<file path="src/rtl/rob_pkg.sv">
// rob_pkg: entry layout, default widths and age helper shared by the reorder buffer files.
package rob_pkg;
  localparam int RA_W = 5;
  localparam int D_W = 32;
  localparam int ID_W = 3;
  localparam int N = 2 ** ID_W;
  typedef struct packed {
    logic valid;
    logic done;
    logic w;
    logic [RA_W-1:0] dest;
    logic [D_W-1:0] value;
  } entry_t;
  function automatic logic [ID_W-1:0] age(input logic [ID_W-1:0] idx, input logic [ID_W-1:0] head);
    return idx - head;
  endfunction
endpackage

</file>
<file path="src/rtl/rob_lookup.sv">
// rob_lookup: youngest pending producer of a register, with same-cycle completion bypass.
module rob_lookup import rob_pkg::*; (
  input  entry_t           i_ent [N],
  input  logic [ID_W-1:0]  i_head,
  input  logic [RA_W-1:0]  i_addr,
  input  logic             i_alu_valid,
  input  logic [ID_W-1:0]  i_alu_id,
  input  logic [D_W-1:0]   i_alu_value,
  input  logic             i_mul_valid,
  input  logic [ID_W-1:0]  i_mul_id,
  input  logic [D_W-1:0]   i_mul_value,
  input  logic             i_mem_valid,
  input  logic [ID_W-1:0]  i_mem_id,
  input  logic [D_W-1:0]   i_mem_value,
  output logic             o_dep,
  output logic             o_res,
  output logic [D_W-1:0]   o_value
);
  logic w_found;
  logic [ID_W-1:0] w_idx;
  logic [ID_W-1:0] w_age;
  logic w_alu_hit;
  logic w_mul_hit;
  logic w_mem_hit;
  always_comb begin
    w_found = 1'b0;
    w_idx = '0;
    w_age = '0;
    for (int i = 0; i < N; i++)
      if (i_ent[i].valid && i_ent[i].w && i_ent[i].dest == i_addr && i_addr != '0 &&
          (!w_found || age(ID_W'(i), i_head) > w_age)) begin
        w_found = 1'b1;
        w_idx = ID_W'(i);
        w_age = age(ID_W'(i), i_head);
      end
  end
  assign w_alu_hit = i_alu_valid && i_alu_id == w_idx;
  assign w_mul_hit = i_mul_valid && i_mul_id == w_idx;
  assign w_mem_hit = i_mem_valid && i_mem_id == w_idx;
  assign o_dep = w_found;
  assign o_res = w_found && (w_alu_hit || w_mul_hit || w_mem_hit || i_ent[w_idx].done);
  assign o_value = !w_found ? '0 :
                   w_alu_hit ? i_alu_value :
                   w_mul_hit ? i_mul_value :
                   w_mem_hit ? i_mem_value :
                   i_ent[w_idx].done ? i_ent[w_idx].value : '0;
endmodule

</file>
<file path="src/rtl/rob.sv">
// rob: reorder buffer; allocates in decode order, collects ALU/MUL/MEM results, retires in order.
module rob import rob_pkg::*; #(
  parameter int REG_ADDRESS_SIZE = RA_W,
  parameter int REG_SIZE = D_W,
  parameter int ID_SIZE = ID_W
) (
  input  logic                        clk,
  input  logic                        reset,
  input  logic                        alloc_valid,
  input  logic [ID_SIZE-1:0]          alloc_id,
  input  logic                        alloc_w,
  input  logic [REG_ADDRESS_SIZE-1:0] alloc_dest,
  input  logic                        alloc_done,
  input  logic                        alu_valid,
  input  logic [ID_SIZE-1:0]          alu_id,
  input  logic [REG_SIZE-1:0]         alu_value,
  input  logic                        mul_valid,
  input  logic [ID_SIZE-1:0]          mul_id,
  input  logic [REG_SIZE-1:0]         mul_value,
  input  logic                        mem_valid,
  input  logic [ID_SIZE-1:0]          mem_id,
  input  logic [REG_SIZE-1:0]         mem_value,
  input  logic [REG_ADDRESS_SIZE-1:0] dAddr1,
  input  logic [REG_ADDRESS_SIZE-1:0] dAddr2,
  output logic                        dependency1,
  output logic                        dependency2,
  output logic                        resolved1,
  output logic                        resolved2,
  output logic [REG_SIZE-1:0]         dValue1,
  output logic [REG_SIZE-1:0]         dValue2,
  output logic                        rob_stall,
  output logic                        commit_We,
  output logic [REG_ADDRESS_SIZE-1:0] commit_Wat,
  output logic [REG_SIZE-1:0]         commit_Wvalue,
  output logic [ID_SIZE-1:0]          head
);
  entry_t r_ent [N];
  logic [ID_SIZE-1:0] r_head;
  logic [ID_SIZE:0] r_count;
  logic w_fire;
  logic [ID_SIZE-1:0] w_tail;
  assign w_fire = r_ent[r_head].valid && r_ent[r_head].done;
  assign w_tail = r_head + r_count[ID_SIZE-1:0];
  always_ff @(posedge clk) begin
    if (reset) begin
      r_ent <= '{default: '0};
      r_head <= '0;
      r_count <= '0;
    end else begin
      if (alu_valid && r_ent[alu_id].valid) begin
        r_ent[alu_id].done <= 1'b1;
        r_ent[alu_id].value <= alu_value;
      end
      if (mul_valid && r_ent[mul_id].valid) begin
        r_ent[mul_id].done <= 1'b1;
        r_ent[mul_id].value <= mul_value;
      end
      if (mem_valid && r_ent[mem_id].valid) begin
        r_ent[mem_id].done <= 1'b1;
        r_ent[mem_id].value <= mem_value;
      end
      if (w_fire) r_ent[r_head].valid <= 1'b0;
      // allocation is written last so it wins over any completion to the same slot
      if (alloc_valid)
        r_ent[alloc_id] <= '{valid: 1'b1, done: alloc_done, w: alloc_w, dest: alloc_dest, value: '0};
      r_head <= r_head + ID_SIZE'(w_fire);
      r_count <= r_count + (ID_SIZE+1)'(alloc_valid) - (ID_SIZE+1)'(w_fire);
    end
  end
  always_ff @(posedge clk)
    if (!reset) begin
      if (alloc_valid) assert (alloc_id == w_tail);
      assert (!(alu_valid && mul_valid && alu_id == mul_id) &&
              !(alu_valid && mem_valid && alu_id == mem_id) &&
              !(mul_valid && mem_valid && mul_id == mem_id));
    end
  assign rob_stall = r_count == (ID_SIZE+1)'(N);
  assign commit_We = w_fire && r_ent[r_head].w && r_ent[r_head].dest != '0;
  assign commit_Wat = r_ent[r_head].dest;
  assign commit_Wvalue = r_ent[r_head].value;
  assign head = r_head;
  rob_lookup u_look1 (
    .i_ent(r_ent), .i_head(r_head), .i_addr(dAddr1),
    .i_alu_valid(alu_valid), .i_alu_id(alu_id), .i_alu_value(alu_value),
    .i_mul_valid(mul_valid), .i_mul_id(mul_id), .i_mul_value(mul_value),
    .i_mem_valid(mem_valid), .i_mem_id(mem_id), .i_mem_value(mem_value),
    .o_dep(dependency1), .o_res(resolved1), .o_value(dValue1)
  );
  rob_lookup u_look2 (
    .i_ent(r_ent), .i_head(r_head), .i_addr(dAddr2),
    .i_alu_valid(alu_valid), .i_alu_id(alu_id), .i_alu_value(alu_value),
    .i_mul_valid(mul_valid), .i_mul_id(mul_id), .i_mul_value(mul_value),
    .i_mem_valid(mem_valid), .i_mem_id(mem_id), .i_mem_value(mem_value),
    .o_dep(dependency2), .o_res(resolved2), .o_value(dValue2)
  );
endmodule

</file>
<file path="config.mk">
export PLATFORM = asap7
export DESIGN_NAME = rob
export DESIGN_NICKNAME = d
export VERILOG_FILES = /design/src/rtl/rob_pkg.sv /design/src/rtl/rob_lookup.sv /design/src/rtl/rob.sv
export SDC_FILE = /design/constraint.sdc
export NUM_CORES = 2
export LEC_CHECK = 0
export BUFFER_PORTS_ARGS = -buffer_cell BUFx2_ASAP7_75t_R
export CAP_MARGIN = 30
export CELL_PAD_IN_SITES_DETAIL_PLACEMENT = 1
export CELL_PAD_IN_SITES_GLOBAL_PLACEMENT = 1
export CORE_ASPECT_RATIO = 1.4
export CORE_MARGIN = 1
export CORE_UTILIZATION = 50
export CORNER = BC
export DETAILED_ROUTE_END_ITERATION = 10
export HOLD_SLACK_MARGIN = 5.0
export PLACE_DENSITY_LB_ADDON = 0.1
export SYNTH_ARGS = -nofsm -noshare
export SYNTH_HDL_FRONTEND = slang
export SYNTH_SLANG_ARGS = --single-unit
</file>
<file path="constraint.sdc">
# times in ps, capacitances in fF
create_clock -name clk -period 1360 [get_ports clk]
set_clock_uncertainty 5 [all_clocks]
set_input_delay 68 -clock clk [delete_from_list [all_inputs] [get_ports clk]]
set_output_delay 68 -clock clk [all_outputs]
set_load 2 [all_outputs]
</file>
### After elaboration in Yosys (flattened, before gate mapping)

Cells that the tools add are included.
W data, S select, Z words.

| word-level totals | value |
|---|---|
| bits in registers | 327 |
| latch bits | 0 |
| memory bits (writable) | 0 |
| memory bits (read-only) | 0 |
| input port bits | 131 |
| output and inout port bits | 110 |
| logic and storage cells | 324 |
| memories | 0 |

| cells by class | value |
|---|---|
| add/subtract/negate cells | 11 |
| $mul | 0 |
| divide/modulo/power cells | 0 |
| magnitude comparators | 26 |
| equality and inequality tests | 23 |
| shift operators | 0 |
| multiplexer cells | 105 |
| bitwise operators | 7 |
| reductions and logical operators | 110 |

Operators by type and width:

| kind | count |
|---|---|
| $mux W320 | 9 |
| $bwmux W320 | 8 |
| $demux W40 S3 | 8 |
| $bmux W40 S3 | 6 |
| $mux W32 | 13 |
| $mux W40 | 10 |
| $mux W39 | 7 |
| $eq A5 B5 Y1 | 16 |
| $logic_and A1 B1 Y1 | 73 |
| $mux W3 | 22 |
| $gt A3 B3 Y1 | 14 |
| $ge A4 B4 Y1 const B | 7 |
| $not A3 Y4 | 7 |
| $logic_or A1 B1 Y1 | 20 |
| $lt A4 B1 Y1 const B | 5 |
| $eq A3 B3 Y1 | 6 |
| $mux W1 | 18 |
| $reduce_bool A5 Y1 | 3 |
| $logic_not A1 Y1 | 14 |
| $sub A3 B3 Y3 const A | 4 |
| $mux W2 | 4 |
| $sub A1 B3 Y3 const A | 2 |
| $sub A2 B3 Y3 const A | 2 |
| $add A4 B1 Y4 | 1 |
| other kinds (3) | 3 |

### Logic depth before layout (Yosys ltp)

| logic depth | value |
|---|---|
| depth after elaboration | 41 |
| mapped depth | 22 |
| depth with buffers taken out | 16 |

### By module

A second synthesis with hierarchy kept.

| unflattened totals | value |
|---|---|
| cells, all modules | 4437 |
| area total of the unflattened synthesis | 483.473 sq um |

By module, submodules not included:

| module | instances | cells an instance | area each (sq um) | sequential area each (sq um) |
|---|---|---|---|---|
| rob | 1 | 2811 | 317.727 | 95.353 |
| rob_lookup | 2 | 813 | 82.873 | 0.000 |

### Worst setup path after synthesis

No wires, ideal clock.

| path | value |
|---|---|
| kind | input to output |
| start | input dAddr1[1] |
| end | output dValue1[19] |
| data arrival time | 526.2 ps |
| required time | 1287.0 ps |
| setup slack | 760.8 ps |
| stages | 18 |
| path buffers | 3 |
| cell sequence | BUFx2 OR5x1 NAND3x1 NOR2x1 OA211x2 OR4x1 AO31x2 AO21x1 AO21x1 AO21x1 AO32x1 BUFx2 AOI21x1 XNOR2x2 OR4x1 BUFx3 OA21x2 OA211x2 |

| on the way | value |
|---|---|
| cells in the longest elaborated chain, start to end | 41 |
| elaborated cells on any way between the ends | 90 |

RTL lines:

| element | line | text |
|---|---|---|
| start: declaration | rob.sv:23 | `input logic [REG_ADDRESS_SIZE-1:0] dAddr1,` |
| $eq A5 B5 Y1 | rob_lookup.sv:30 | `if (i_ent[i].valid && i_ent[i].w && i_ent[i].dest == i_addr && i_addr != '0 &&` |
| $logic_and A1 B1 Y1 (2 in series) | rob_lookup.sv:30 |  |
| $mux W3 / $mux W1 (equally long branches) | rob_lookup.sv:30 |  |
| $gt A3 B3 Y1 / $logic_not A1 Y1 (equally long branches) | rob_lookup.sv:31 | `(!w_found \|\| age(ID_W'(i), i_head) > w_age)) begin` |
| $logic_or A1 B1 Y1 | rob_lookup.sv:31 |  |
| $logic_and A1 B1 Y1 | rob_lookup.sv:30 |  |
| $mux W3 / $mux W1 (equally long branches) | rob_lookup.sv:30 |  |
| $gt A3 B3 Y1 / $logic_not A1 Y1 (equally long branches) | rob_lookup.sv:31 |  |
| [23 not listed] | n/a |  |
| $not A3 Y4 (not written as such) | rob_lookup.sv:46 | `i_ent[w_idx].done ? i_ent[w_idx].value : '0;` |
| $bmux W40 S3 | rob_lookup.sv:46 |  |
| $mux W39 (not written as such) (2 in series) | rob_lookup.sv:46 |  |
| $mux W32 | rob_lookup.sv:46 |  |
| $mux W32 | rob_lookup.sv:45 | `w_mem_hit ? i_mem_value :` |
| $mux W32 | rob_lookup.sv:44 | `w_mul_hit ? i_mul_value :` |
| $mux W32 | rob_lookup.sv:43 | `w_alu_hit ? i_alu_value :` |
| $mux W32 * | rob_lookup.sv:42 | `assign o_value = !w_found ? '0 :` |
| end: declaration | rob.sv:29 | `output logic [REG_SIZE-1:0] dValue1,` |

Mark *: on every way between the ends. The rest lies on a longest branch, timed or not. The select of a mux whose other input is x is not followed.

### Worst setup path in the final report

| path | value |
|---|---|
| start | register r_head[0] (netlist: head[0]) |
| end | output dValue2[27] |

| on the way | value |
|---|---|
| cells in the longest elaborated chain, start to end | 39 |
| elaborated cells on any way between the ends | 71 |

RTL lines:

| element | line | text |
|---|---|---|
| start: declaration | rob.sv:38 | `logic [ID_SIZE-1:0] r_head;` |
| start signal: assignment | rob.sv:66 | `r_head <= r_head + ID_SIZE'(w_fire);` |
| $sub A1 B3 Y3 | n/a |  |
| $mux W3 | rob_lookup.sv:30 |  |
| $gt A3 B3 Y1 | rob_lookup.sv:31 |  |
| $logic_or A1 B1 Y1 | rob_lookup.sv:31 |  |
| $logic_and A1 B1 Y1 | rob_lookup.sv:30 |  |
| $mux W3 / $mux W1 (equally long branches) | rob_lookup.sv:30 |  |
| $gt A3 B3 Y1 / $logic_not A1 Y1 (equally long branches) | rob_lookup.sv:31 |  |
| $logic_or A1 B1 Y1 | rob_lookup.sv:31 |  |
| [22 not listed] | n/a |  |
| $not A3 Y4 (not written as such) | rob_lookup.sv:46 |  |
| $bmux W40 S3 | rob_lookup.sv:46 |  |
| $mux W39 (not written as such) (2 in series) | rob_lookup.sv:46 |  |
| $mux W32 | rob_lookup.sv:46 |  |
| $mux W32 | rob_lookup.sv:45 |  |
| $mux W32 | rob_lookup.sv:44 |  |
| $mux W32 | rob_lookup.sv:43 |  |
| $mux W32 * | rob_lookup.sv:42 |  |
| end: declaration | rob.sv:30 | `output logic [REG_SIZE-1:0] dValue2,` |

Marked as above.

==> impl_metrics.py <==
metrics = {
    "clock_network": {
        "clockRootBuffer": "BUFx8",
        "clkTransAtPathRegs_ps": 19,
        "htreeDepth": 1,
        "cts_setup_buffers": 0,
        "cts_buffers": 20,
        "clock-sinks": 327,
        "clock_latency_ps": 78,
        "cts.path.max_buffers": 3,
        "cts_tree": "done",
    },
    "critical_path": {
        "r2r_slack_ps": 845,
        "critPathArrivalTime_ps": 986,
        "rr_worst_depth": 13,
        "worst_setup_path_start_kind": "flop",
        "cp-end-kind": "output port",
        "path_class": "reg2out",
        "critPathMaxFanout": 107,
        "cp.required_ps": 1287,
    },
    "placement": {
        "dp_hpwl_um": 13500,
        "gp_congestion": 0.623,
        "port_buffers": 240,
        "dp.cells": 4673,
    },
    "route": {
        "drcViolationCount": 0,
        "avgRoutedWirePerCell_um": 4.59,
        "vias": 48500,
        "wl_um": 21600,
        "ant_nets": 0,
        "via_per_inst": 10.3,
        "drtIter0Drc": 1374,
        "firstDrtPassIters": 7,
    },
    "yosys": {
        "synth-seq-cells": 327,
        "synth_flop_cell": "DFFHQNx1",
        "synth_cell_types": 46,
        "ys_async_sr_fraction_pct": 0,
        "synth_top_cells_by_area": "OA211x2 21%, DFFHQNx1 19%, BUFx2 7.0%",
        "syn-num-nets": 4672,
        "syn-cell-area_sq_um": 506,
        "synth-warning-count": 1,
        "avgSynthCellArea_sq_um": 0.112,
        "netlist_instances": 4540,
        "synth_top_cell_by_area": "OA211x2",
        "ys_seq_area_share_pct": 18.8,
        "synth_top_area_share_pct": 20.9,
    },
    "timing": {
        "period_share_pct": 77.8,
        "tightest_slew_ps": 423,
        "rsz0062_at_grt": "false",
        "maxSlewHeadroom_pct": -32.2,
        "tns_ps": 0,
        "period_needed_ps": 1059,
        "report.final.slew_viol_count": 99,
        "final_hold_viol_count": 0,
        "whs_ps": 11.6,
        "finalSetupViolations": 0,
        "fmax_mhz": 945,
    },
    "min_path": {
        "whs_path_depth": 2,
        "hp-class": "in2reg",
    },
    "die": {
        "rows": 139,
        "io_pins": 241,
        "die_x_um": 28.9,
        "core_area_sq_um": 1010,
        "dieArea_sq_um": 1150,
        "initial_core_util_pct": 50.3,
        "die_h_um": 39.6,
    },
    "layout": {
        "fillCellCount": 7408,
        "final_cell_mix": "908 x OA211x2, 579 x INVx1, 348 x NAND2x1",
        "layout.nets": 4483,
        "fin_util_pct": 51.0,
        "synthToLayoutAreaGrowth_pct": 1.45,
        "register_area_sq_um": 95.4,
        "drive_above_1_share_pct": 48.4,
        "final_common_cell": "OA211x2",
        "antenna_cells": 0,
        "multiInputGateArea_sq_um": 345,
        "stdcell_count": 4713,
    },
    "global_route": {
        "grt_max_degree": 108,
        "track_usage_pct": 21.6,
        "grt_pass1_vias": 41600,
        "gr-total-overflow": 0,
        "grt_pass1_wl_um": 29100,
    },
    "power": {
        "power_leakage_nw": 411,
        "power_mw": 0.877,
        "p_per_area_nw_per_um2": 1710,
        "ir_drop_uv": 1280,
    },
    "status": {
        "violations": "max-slew violations",
        "outcome": "finished with violations",
    },
    "run": {
        "drv_cap": 0,
    },
}
[cell usage after synthesis, types with 3 or more instances]
library cell,number
BUFx3,27
OAI22x1,70
OR3x1,177
AO221x1,18
DFFHQNx1,327
AO21x1,272
BUFx4f,3
AO32x1,63
AND4x1,58
AND3x1,61
AOI211x1,6
NAND3x1,13
OR5x1,13
AND5x1,50
AOI22x1,5
AO211x2,126
AOI221x1,33
BUFx12f,3
OA21x2,84
OR2x2,239
OAI21x1,15
BUFx6f,12
NOR2x1,31
XOR2x2,44
OA211x2,908
BUFx2,485
XNOR2x2,50
OA33x2,4
AND2x2,278
NOR3x1,5
OR4x1,81
AO22x1,4
OA22x2,4
AOI21x1,19
XNOR2x1,10
NAND2x1,350
INVx1,580
[cell families after synthesis]
kind of cell	count (synthesis)	synth area share [%]
buf+inv	1110	13.0
simple gates	1360	24.6
compound gates	1638	40.2
fa+ha+maj	1	0.0403
xor+xnor	104	3.32
flops	327	18.8
[path summary, 6_finish.rpt]
check                                start     endpoint
worst max register to register  r_ent[319]   r_ent[289]
worst min register to register  r_count[3]   r_count[3]
worst max-delay path               head[0]  dValue2[27]
worst min-delay path               alloc_w   r_ent[157]
[power breakdown]
part           internal (mW)  switching, mW
clock network          0.157          0.158
registers              0.376         0.0129
logic                 0.0806         0.0928
[area by class of cell]
class	count	area share, %
well taps	348	1.98
clock inverters	8	0.244
inverters	580	4.94
flip-flops and latches	327	18.6
clock buffers	28	1.44
repair buffers	319	5.58
multi-input cells	3103	67.2
[registers in the layout (all words and copies together) (netlist names)]
name	count
r_ent	320
r_count	4
head	3
[metrics by stage]
| step | area, sq um | worst slack (ps) |
|---|---|---|
| 6_report | 514 | 301 |
| 4_1_cts | 513 | 403 |
| 2_1_floorplan | 506 | 761 |
| 3_3_place_gp | 498 | 446 |
| 3_5_place_dp | 504 | 482 |
| 5_1_grt | 514 | 379 |
[critical path: stages (launching register included)]
cell,delay [ps]
DFFHQNx2,83
BUFx3,65
AND2x2,77
OA211x2,40
OAI21x1,6
OA211x2,31
OR5x1,42
AND4x1,17
OA211x2,26
OR4x1,52
AO21x2,72
BUFx6f,48
OA211x2,80
OR4x1,29
AOI221x1,14
OAI22x1,12
BUFx2,24
[routing by layer]
| layer | vias up | track usage, % | routed length (um) |
|---|---|---|---|
| M7 | - | 0.0193 | 6 |
| M2 | 27100 | 42.9 | 6320 |
| M5 | 20 | 7.50 | 1230 |
| M6 | 4 | 0.0921 | 20 |
| M3 | 4724 | 47.6 | 11000 |
| M1 | 15900 | - | - |
| M4 | 757 | 6.19 | 3040 |
[repair_timing]
item | CTS | global route
hold endpoints to repair | 8 | 0
resized for setup | 0 | 0
endpoints found under the setup margin | 0 | 0
hold buffers | 1 | 0
Power figures use the tool's default switching activity.
